File: src/rtl/fft_pkg.sv
// Shared FFT output-stage constants and helpers.
// Word width, serial order codes, counter width helper.
package fft_pkg;

  localparam int FFT_DW = 34;

  localparam logic ORDER_NATURAL   = 1'b0;
  localparam logic ORDER_TRANSPOSE = 1'b1;

  function automatic int cw(input int n);
    return (n < 2) ? 1 : $clog2(n);
  endfunction

endpackage

File: src/rtl/p_s_pingpong_if.sv
// Beat-in / word-out handshake bundle for the
// parallel-to-serial ping-pong converter.
interface p_s_pingpong_if #(
  parameter int DW    = 34,
  parameter int LANES = 4
);

  logic                  in_valid;
  logic                  in_ready;
  logic [LANES*DW-1:0]   in_data;
  logic                  in_order;
  logic                  out_valid;
  logic                  out_ready;
  logic [DW-1:0]         out_data;
  logic                  out_first;
  logic                  out_last;

  modport master (
    output in_valid,
    output in_data,
    output in_order,
    output out_ready,
    input  in_ready,
    input  out_valid,
    input  out_data,
    input  out_first,
    input  out_last
  );

  modport slave (
    input  in_valid,
    input  in_data,
    input  in_order,
    input  out_ready,
    output in_ready,
    output out_valid,
    output out_data,
    output out_first,
    output out_last
  );

endinterface

File: src/rtl/p_s_bank.sv
// One ping-pong bank: row write of a full beat,
// order-aware word read for the serial side.
module p_s_bank
  import fft_pkg::*;
#(
  parameter int  DW    = FFT_DW,
  parameter int  LANES = 4,
  parameter int  BEATS = 4,
  localparam int N     = LANES * BEATS,
  localparam int BW    = cw(BEATS),
  localparam int LW    = cw(LANES),
  localparam int IW    = cw(N)
) (
  input  logic                clk,
  input  logic                we,
  input  logic [BW-1:0]       wr_row,
  input  logic [LANES*DW-1:0] wr_data,
  input  logic [IW-1:0]       rd_idx,
  input  logic                order,
  output logic [DW-1:0]       rd_word
);

  // One extra bit so the divisors never truncate.
  localparam int XW = IW + 1;

  logic [DW-1:0] mem [BEATS][LANES];

  logic [XW-1:0] k;
  logic [BW-1:0] beat;
  logic [LW-1:0] lane;

  always_ff @(posedge clk) begin
    if (we) begin
      for (int l = 0; l < LANES; l++) begin
        mem[wr_row][l] <= wr_data[l*DW +: DW];
      end
    end
  end

  assign k = XW'(rd_idx);

  always_comb begin
    beat = '0;
    lane = '0;
    unique case (order)
      ORDER_NATURAL: begin
        beat = BW'(k / XW'(LANES));
        lane = LW'(k % XW'(LANES));
      end
      ORDER_TRANSPOSE: begin
        lane = LW'(k / XW'(BEATS));
        beat = BW'(k % XW'(BEATS));
      end
    endcase
  end

  assign rd_word = mem[beat][lane];

endmodule

File: src/rtl/p_s_pingpong.sv
// Parallel-to-serial FFT output converter with two
// ping-pong banks and per-frame natural/transposed order.
module p_s_pingpong
  import fft_pkg::*;
#(
  parameter int DW    = FFT_DW,
  parameter int LANES = 4,
  parameter int BEATS = 4
) (
  input  logic            clk,
  input  logic            rst,
  p_s_pingpong_if.slave   bus
);

  localparam int N  = LANES * BEATS;
  localparam int BW = cw(BEATS);
  localparam int IW = cw(N);

  logic [1:0]    full;
  logic [1:0]    order_q;
  logic          wr_bank;
  logic          rd_bank;
  logic [BW-1:0] wr_beat;
  logic [IW-1:0] rd_idx;

  logic          in_acc;
  logic          out_acc;
  logic          wr_end;
  logic          rd_end;
  logic [DW-1:0] word [2];

  assign bus.in_ready = !full[wr_bank];
  assign in_acc       = bus.in_valid && bus.in_ready;
  assign out_acc      = bus.out_valid && bus.out_ready;
  assign wr_end       = (wr_beat == BW'(BEATS - 1));
  assign rd_end       = (rd_idx == IW'(N - 1));

  for (genvar b = 0; b < 2; b++) begin : g_bank
    p_s_bank #(
      .DW    (DW),
      .LANES (LANES),
      .BEATS (BEATS)
    ) u_bank (
      .clk     (clk),
      .we      (in_acc && (wr_bank == 1'(b))),
      .wr_row  (wr_beat),
      .wr_data (bus.in_data),
      .rd_idx  (rd_idx),
      .order   (order_q[b]),
      .rd_word (word[b])
    );
  end

  // Write and read sides always touch different banks
  // when both complete on the same edge.
  always_ff @(posedge clk) begin
    if (rst) begin
      full    <= '0;
      order_q <= '0;
      wr_bank <= 1'b0;
      rd_bank <= 1'b0;
      wr_beat <= '0;
      rd_idx  <= '0;
    end else begin
      if (in_acc) begin
        if (wr_beat == '0) begin
          order_q[wr_bank] <= bus.in_order;
        end
        if (wr_end) begin
          full[wr_bank] <= 1'b1;
          wr_bank       <= ~wr_bank;
          wr_beat       <= '0;
        end else begin
          wr_beat <= wr_beat + 1'b1;
        end
      end
      if (out_acc) begin
        if (rd_end) begin
          full[rd_bank] <= 1'b0;
          rd_bank       <= ~rd_bank;
          rd_idx        <= '0;
        end else begin
          rd_idx <= rd_idx + 1'b1;
        end
      end
    end
  end

  assign bus.out_valid = full[rd_bank];
  assign bus.out_data  = word[rd_bank];
  assign bus.out_first = full[rd_bank] && (rd_idx == '0);
  assign bus.out_last  = full[rd_bank] && rd_end;

endmodule

File: src/flat_wrapper.sv
// flat-port wrapper written by rule: the top's interface ports become plain ports
module p_s_pingpong_flat import fft_pkg::*;
#(
  parameter int DW    = FFT_DW,
  parameter int LANES = 4,
  parameter int BEATS = 4
)
  (clk, rst, bus_in_valid, bus_in_data, bus_in_order, bus_out_ready, bus_in_ready, bus_out_valid, bus_out_data, bus_out_first, bus_out_last);
  p_s_pingpong_if #(.DW(DW), .LANES(LANES)) bus_i ();
  input  logic clk;
  input  logic rst;
  input wire logic [$bits(bus_i.in_valid)-1:0] bus_in_valid;
  input wire logic [$bits(bus_i.in_data)-1:0] bus_in_data;
  input wire logic [$bits(bus_i.in_order)-1:0] bus_in_order;
  input wire logic [$bits(bus_i.out_ready)-1:0] bus_out_ready;
  output wire logic [$bits(bus_i.in_ready)-1:0] bus_in_ready;
  output wire logic [$bits(bus_i.out_valid)-1:0] bus_out_valid;
  output wire logic [$bits(bus_i.out_data)-1:0] bus_out_data;
  output wire logic [$bits(bus_i.out_first)-1:0] bus_out_first;
  output wire logic [$bits(bus_i.out_last)-1:0] bus_out_last;
  assign bus_i.in_valid = bus_in_valid;
  assign bus_i.in_data = bus_in_data;
  assign bus_i.in_order = bus_in_order;
  assign bus_i.out_ready = bus_out_ready;
  assign bus_in_ready = bus_i.in_ready;
  assign bus_out_valid = bus_i.out_valid;
  assign bus_out_data = bus_i.out_data;
  assign bus_out_first = bus_i.out_first;
  assign bus_out_last = bus_i.out_last;
  p_s_pingpong #(.DW(DW), .LANES(LANES), .BEATS(BEATS)) u_core (.clk(clk), .rst(rst), .bus(bus_i));
endmodule
File: config.mk
export PLATFORM = asap7
export DESIGN_NAME = p_s_pingpong_flat
export DESIGN_NICKNAME = d
export VERILOG_FILES = /design/src/rtl/fft_pkg.sv /design/src/rtl/p_s_pingpong_if.sv /design/src/rtl/p_s_bank.sv /design/src/rtl/p_s_pingpong.sv /design/src/flat_wrapper.sv
export SDC_FILE = /design/constraint.sdc
export NUM_CORES = 1
export LEC_CHECK = 0
export BUFFER_PORTS_ARGS = -buffer_cell BUFx4_ASAP7_75t_R
export CORE_MARGIN = 2.5
export CORE_UTILIZATION = 50
export CORNER = WC
export CTS_CLUSTER_DIAMETER = 20
export CTS_CLUSTER_SIZE = 12
export DETAILED_ROUTE_END_ITERATION = 16
export PLACE_DENSITY = 0.81
export SYNTH_ARGS = -nofsm -noshare
export SYNTH_HDL_FRONTEND = slang
export SYNTH_SLANG_ARGS = --single-unit
File: constraint.sdc
# times in ps, capacitances in fF
create_clock -name clk -period 550 [get_ports clk]
set_input_delay 55 -clock clk [delete_from_list [all_inputs] [get_ports clk]]
set_output_delay 55 -clock clk [all_outputs]
set_load 5 [all_outputs]
==> key figures, run 1 <==
GRT
  • M3 usage: about 24%
  • Vias in the first global route: 48.5k
  • Tot GR Track Use: 12.0%
  • Top Usage Layer GRT: M2
  • Grt M4 use: roughly 4.7%
  • GRT M2 Usage: 27.6%
  • Pin count of the biggest net entering global routing: 87
  • First-pass GRT wire length: between 20,000 and 30,000 um
  • Remaining global-route overflow: 0

Finish
  • Storage cell area: 321 um^2
  • Fin nets: 6,139
  • Area grow syn2layout: 14.3%
  • Share of post-route cells with drive strength above 1: 31.1%
  • Fill cells: 6,624
  • Area of the multi-input gates: between 300 and 400 um^2
  • Finished Layout Cells: roughly 6.4k
  • Total inserted antenna cells: 0
  • Final instance area: just under 900 um^2

Place
  • Port buffer count: 178
  • Placer Congestion: 0.614
  • Detail Placement HPWL: around 14,000 um
  • DP Area: 791 um^2
  • Dpl cells: roughly 5.8k

Pwr
  • P_int: 4.58 mW
  • Pwr dens: 7310 nW/um^2
  • Worst vdd ir: about 3.3 mV
  • Flop pwr share: 47.6%
  • Final Total Pwr: 6.35 mW
  • Clock power frac: 26.9%
  • Leakage: 11,100 nW
  • Logic pwr share: 25.5%
  • Switching share of power: 27.8%
  • Sw Pwr: between 1.5 and 2 mW

STA
  • Final Max Tran Viols: 0
  • Worst Max-Slew Pin Slew: around 290 ps
  • # setup viols final: 34
  • RSZ-0062 raised after global routing: yes
  • Hold_ws: approximately 9.0 ps
  • Final min period: 804 ps
  • Endpoints failing hold: 0
  • Max Clk Rate: 1240 MHz
  • Setup ws final: -254 ps
  • Rel. slew slack: 10.4%
  • Final period util: 146%
  • Clk_skew: slightly below 30 ps

Synth
  • Mapped Area: 760 um^2
  • Post-synthesis sequential area ratio: 42.2%
  • Simple-gate share of the synthesized area: 16.0%
  • XOR/XNOR share of the synthesized area: 0.0844%
  • Area fraction in compound gates after synthesis: a little over a third
  • Post-Syn Nets: 5,542
  • Largest family of logic cells by synthesized area: compound AO/OA/AOI/OAI gates
  • Adder-Cell Fraction of Synth Area: 0%
  • Flip-flop and latch count after synthesis: approximately 1.1k
  • Avg Synthesized Cell Area: around 0.14 um^2
  • Number of distinct library cells after synthesis: 35
  • YS warnings: 1
  • Cells after Synth: 5,401

Route
  • Routed vias/inst: 8.71
  • DR vias: between 50k and 60k
  • Routed Antenna Nets: 0
  • DRC viols: 0
  • Drt wl/cell: 3.21 um
  • DRT Pass-1 Iters: 4
  • DRT Wirelength: between 20,000 and 25,000 um
  • First DRT Iteration DRCs: between 1k and 1.5k

CTS
  • Clock Tree Root: BUFx8
  • Skew-Pair Late Insertion Delay: between 150 and 200 ps
  • CTS sink cnt: 1,100
  • Clock-pin slew on the worst setup and hold paths: 19 ps
  • CTS Buf Count: 101
  • H-tree depth: 3
  • Max Root-Sink Buffers: 3
  • CTS tree: done

Worst setup path
  • Critical path launch point type: flip-flop
  • R2R Path End: u_core.g_bank[0].u_bank.mem[3][57]
  • WP data required: 495 ps
  • Flop-to-flop setup slack: between 3 and 4 ps
  • Crit path DAT: 749 ps
  • R2r worst-path depth: 10
  • FF-to-FF Start: u_core.full[0]
  • Crit-path max FO: 15
  • Setup CP Type: reg2out
  • CP Capture Type: output port

Hold path
  • WHS Endpoint: u_core.g_bank[0].u_bank.mem[0][80]
  • Worst hold start: bus_in_data[46]
  • Hold path depth: 4
  • Hold Crit Class: in2reg

Die
  • Die boundary width: 44.0 um
  • Rows: 143
  • Core footprint: about 1500 um^2
  • IO Count: 179
  • Starting density of the core: 50.6%
  • Die area: 1940 um^2
  • DIE HEIGHT: roughly 44 um

Status
  • Status: complete, but fails checks
  • Failing checks: setup timing

Run
  • Max-cap viol count: 0
area by class of cell:
class	count	area share (%)
multi-input cells	3703	45.6
inverters	53	0.282
clock buffers	113	3.68
clock inverters	8	0.341
well taps	358	1.20
repair buffers	1039	12.0
flip-flops and latches	1100	36.9
cells in the mapped netlist:
cell type / n / share of area, %
OR3x1: 11 / 0.13
NAND2x1: 238 / 2.7
OAI21x1: 6 / 0.092
NAND2x2: 2 / 0.038
INVx2: 2 / 0.015
AOI21x1: 40 / 0.61
INVx1: 51 / 0.29
AOI221x1: 10 / 0.27
BUFx4f: 16 / 0.25
AND2x2: 25 / 0.29
OR4x1: 1 / 0.013
AND3x1: 4 / 0.046
DFFHQNx1: 1100 / 42
BUFx2: 447 / 4.3
XOR2x2: 1 / 0.021
AO31x2: 96 / 2.9
AO21x1: 1186 / 14
OR2x2: 3 / 0.035
BUFx4: 2 / 0.027
OA31x2: 26 / 0.75
XNOR2x2: 3 / 0.063
AND3x2: 1 / 0.013
AOI211x1: 352 / 8.1
AO22x1: 66 / 1.1
NOR2x1: 1094 / 13
AND4x1: 3 / 0.040
OA33x2: 59 / 1.1
OR5x1: 1 / 0.015
AO221x1: 2 / 0.038
AND5x1: 5 / 0.077
OA211x2: 447 / 6.9
AO211x2: 1 / 0.031
OA21x2: 20 / 0.27
BUFx3: 78 / 0.90
BUFx6f: 2 / 0.038
per-stage QoR:
stage               TNS (ps)  utilization [%]  setup WS [ps]
CTS                    -8093             57.3           -248
finish                 -7973             57.8           -254
global route           -8642             57.8           -266
global placement       -2288             52.6          -73.1
floorplan                  0                -           13.6
detailed placement     -2392             52.6          -78.7
critical path: stages (launching register included):
cell and delay [ps]:
DFFHQNx3 133, BUFx6f 44, OA21x2 51, BUFx10 51
BUFx12f 47, AOI211x1 30, AO31x2 43, AO22x1 55
OA31x2 55, BUFx4 45
power groups by stage:
stage,sequential (mW),clock (mW),combinational (mW)
final,3.02,1.71,1.62
after CTS,3.02,1.70,1.58
after global placement,3.06,0,1.47
after floorplan,3.02,0,1.22
after detailed placement,3.06,0,1.48
after global routing,3.04,1.77,1.69
per-layer routing:
| layer | up-vias | wire, um |
|---|---|---|
| M2 | 30400 | 6880 |
| M1 | 20400 | - |
| M6 | 0 | 2 |
| M4 | 414 | 3290 |
| M5 | 2 | 446 |
| M3 | 4303 | 9810 |
| M7 | - | 0 |
layout by cell type (no fill, tap or decap), drive strengths merged:
cell type     n
AOI221       10
AO31         96
OR4           1
AOI21        40
NOR2       1094
BUF        1152
AND5          5
AOI211      352
NAND2       240
CKINVDC       6
INV          55
OA33         59
AO221         2
AO211         1
AO22         66
AND3          5
OA211       447
OR2           3
DFFHQN     1100
AND2         25
OR5           1
AND4          3
OAI21         6
AO21       1186
XOR2          1
OR3          11
OA21         20
OA31         26
XNOR2         3
registers in the layout, indices dropped and copies added (netlist names):
name / cells
u_core.rd_idx: 4
u_core.order_q: 2
u_core.rd_bank: 1
u_core.wr_beat: 2
u_core.wr_bank: 1
u_core.full: 2
u_core.g_bank.u_bank.mem: 1088
how the worst max path moves through the flow:
| stage | from | slack [ps] | to | cells after the start |
|---|---|---|---|---|
| after floorplan | u_core.rd_idx[0] | 14 | bus_out_data[6] | 9 |
| after global placement | u_core.order_q[0] | -73 | bus_out_data[21] | 9 |
| after detailed placement | u_core.order_q[0] | -79 | bus_out_data[31] | 9 |
| after CTS | u_core.order_q[0] | -248 | bus_out_data[8] | 9 |
| after global routing | u_core.order_q[0] | -266 | bus_out_data[17] | 7 |
| final | u_core.order_q[0] | -254 | bus_out_data[21] | 9 |
timing repair:
item | 4_1_cts | 5_1_grt
hold endpoints to repair | 1100 | 21
setup buffers | 9 | 21
resized for setup | 113 | 102
gates cloned | 3 | 7
hold buffers | 404 | 8
pin swaps | 12 | 35
endpoints found under the setup margin | 35 | 38
cell families after synthesis:
logic type | after synthesis
AO/OA/AOI/OAI | 2311
AND/OR/NAND/NOR | 1388
flip-flops | 1100
buffers and inverters | 598
XOR/XNOR | 4
(Power assumes the default switching activity.)
==> inputs of run 2 (changes only) <==
MAX_ROUTING_LAYER = M5   (was not set)
SLEW_MARGIN = 20   (was not set)
clock period = 775 ps   (was 550 ps; I/O delays follow)
==> key figures, run 2 (synthesis gave the netlist of run 1 again) <==
Status
  • Status: complete, but fails checks
  • Failing checks: setup timing

GRT
  • Remaining global-route overflow: 0 (unchanged)
  • Tot GR Track Use: 15.7% (+3.7 points)
  • First-pass GRT wire length: 29,500 um (+0.20%)
  • Pin count of the biggest net entering global routing: 84 (-3.4%)
  • Vias in the first global route: 47.0k (-3.2%)

Finish
  • Commonest non-fill, non-tap cell in the layout: AO21x1
  • Largest registers: u_core.g_bank.u_bank.mem (1088), u_core.rd_idx (4)
  • Fin util: 56.4% (-1.4 points)
  • Reg with most FFs: u_core.g_bank.u_bank.mem
  • Area grow syn2layout: 11.6%
  • Total inserted antenna cells: 0 (unchanged)
  • Final instance area: 848 um^2 (-2.4%)
  • Fin nets: 5,863 (-4.5%)
  • Share of post-route cells with drive strength above 1: 28.4% (-2.7 points)
  • Largest register FFs: 1,088 (unchanged)
  • Most frequent cells in the layout: AO21x1, DFFHQNx1, NOR2x1, OA211x2, BUFx2

Place
  • Post-placement worst setup slack: 77.8 ps (+157 ps)
  • DP Area: 767 um^2 (-3.1%)
  • Port buffer count: 178 (unchanged)
  • Detail Placement HPWL: 13,100 um (-7.4%)
  • Placer Congestion: 0.665 (+8.3%)

Worst setup path
  • Setup CP Type: reg2out
  • WP data required: 698 ps (+203 ps)
  • WP buf/inv: 3 (-1)
  • CP max stage delay: 116 ps (-17 ps)
  • CP Capture Type: output port
  • Crit path DAT: 740 ps (-9 ps)
  • Critical path launch point type: flip-flop
  • Crit-path max FO: 83 (+68)
  • CP max stage cell: DFFHQNx3
  • Critical path, cell by cell: NAND2x2 > BUFx3 > BUFx16f > OA211x2 > AOI211x1 > OA33x2 > AO21x1 > OA31x2 > BUFx6f
  • Crit path max-delay family: compound AO/OA/AOI/OAI gates

STA
  • RSZ-0062 raised after global routing: yes
  • # setup viols final: 34 (unchanged)
  • Final min period: ~820 ps
  • Rel. slew slack: 9.79% (-0.60 points)
  • Worst Max-Slew Pin Slew: 289 ps (+1.90 ps)
  • Final Max Tran Viols: 0 (unchanged)
  • Final period util: 105%
  • Setup ws final: -42.0 ps (+212 ps)
  • Hold_ws: 8.13 ps (-0.831 ps)
  • Max Clk Rate: 1220 MHz
  • Endpoints failing hold: 0 (unchanged)
  • Clk_skew: 27.1 ps (-2.58 ps)

Die
  • IO Count: 179 (unchanged)
  • Rows: 143 (unchanged)
  • Die boundary width: 44.0 um (unchanged)
  • Starting density of the core: 50.6% (unchanged)
  • Core footprint: 1500 um^2 (unchanged)
  • Die area: 1940 um^2 (unchanged)
  • DIE HEIGHT: 44.0 um (unchanged)

CTS
  • Clock Tree Root: BUFx8
  • H-tree depth: 3 (unchanged)
  • CTS tree: done
  • CTS sink cnt: 1,100 (unchanged)
  • Skew-Pair Late Insertion Delay: 171 ps (about the same)
  • Max Root-Sink Buffers: 3 (unchanged)
  • Clock-pin slew on the worst setup and hold paths: 19 ps (about the same)
  • CTS Buf Count: 101 (unchanged)

Route
  • Drt wl/cell: 3.40 um (+6.0%)
  • DRC viols: 0 (unchanged)
  • DRT Pass-1 Iters: 8 (+4)
  • Routed vias/inst: 9.04 (+3.7%)
  • DRT Wirelength: 20,700 um (+1.4%)
  • First DRT Iteration DRCs: 1,467 (+15%)
  • DR vias: 55.1k (-0.75%)
  • Routed Antenna Nets: 0 (unchanged)

Run
  • Max-cap viol count: 0 (unchanged)

Hold path
  • Hold Crit Class: in2reg

Pwr
  • Worst vdd ir: 3.17 mV (-5.1%)
  • Leakage: 10,600 nW (-4.2%)
  • Final Total Pwr: 4.48 mW (-29%)
  • Pwr dens: 5290 nW/um^2 (-28%)
==> run 2: changes by cell type in the layout (fill, tap and decap cells not counted), moves of 5 or more <==
cell | before | now
AO22x1 | 46 | 20
AO22x2 | 20 | 46
BUFx10 | 2 | 15
BUFx12f | 43 | 33
BUFx16f | 92 | 114
BUFx2 | 569 | 384
BUFx3 | 72 | 33
BUFx4 | 156 | 151
BUFx5 | 16 | 21
BUFx6f | 178 | 94
==> run 2: what timing repair did <==
| action | CTS | global route |
|---|---|---|
| endpoints found under the setup margin | 34 | 34 |
| endpoints found under the hold margin | 1100 | 22 |
| pin swaps | 23 | 55 |
| cloned | 19 | 11 |
| gates resized for setup | 305 | 107 |
| hold buffers | 288 | 7 |
| setup buffers | 46 | 25 |
==> run 2: where the power goes <==
part / total, mW / switching, mW / internal, mW
Sequential: 2.14 / 0.242 / 1.90
Clock: 1.21 / 0.506 / 0.706
Combinational: 1.13 / 0.487 / 0.636
==> run 2: worst min-delay path, delay by kind of cell <==
family                 cells  cell delay, ps
buffers and inverters      2              75
AO/OA/AOI/OAI              1              37
==> run 2: path summary, 6_finish.rpt <==
check                                                        start                             endpoint  slack (ps)  depth (start not counted)
worst max-delay path                             u_core.order_q[1]                     bus_out_data[13]         -42                          9
worst min-delay path                               bus_in_data[63]   u_core.g_bank[0].u_bank.mem[1][97]           8                          3
worst max register to register                      u_core.wr_bank  u_core.g_bank[1].u_bank.mem[3][133]         156                          7
worst min register to register  u_core.g_bank[1].u_bank.mem[3][10]   u_core.g_bank[1].u_bank.mem[3][10]         105                          2
==> run 2: area by class of cell <==
type	instances	area, um^2
Timing Repair Buffer	760	82.7
Sequential cell	1100	321
Tap cell	358	10.4
Inverter	53	2.48
Fill cell	6498	655
Clock inverter	6	1.97
Clock buffer	115	32.6
Multi-Input combinational cell	3706	397
==> run 2: metal layers <==
layer,share of wire [%],vias to the layer above,wire length (um),global-route usage [%]
M4,17,405,3460,4.95
M6,0,0,0,-
M5,2.1,0,442,1.81
M1,-,19800,-,-
M7,0,-,0,-
M3,47,4641,9700,23.5
M2,34,30200,7110,28.7
==> run 2: stage by stage <==
step,std cells,setup TNS (ps)
finish,6098,-988
global route,6098,-1590
CTS,6053,-863
detailed placement,5579,0
global placement,5578,0
floorplan,5401,0
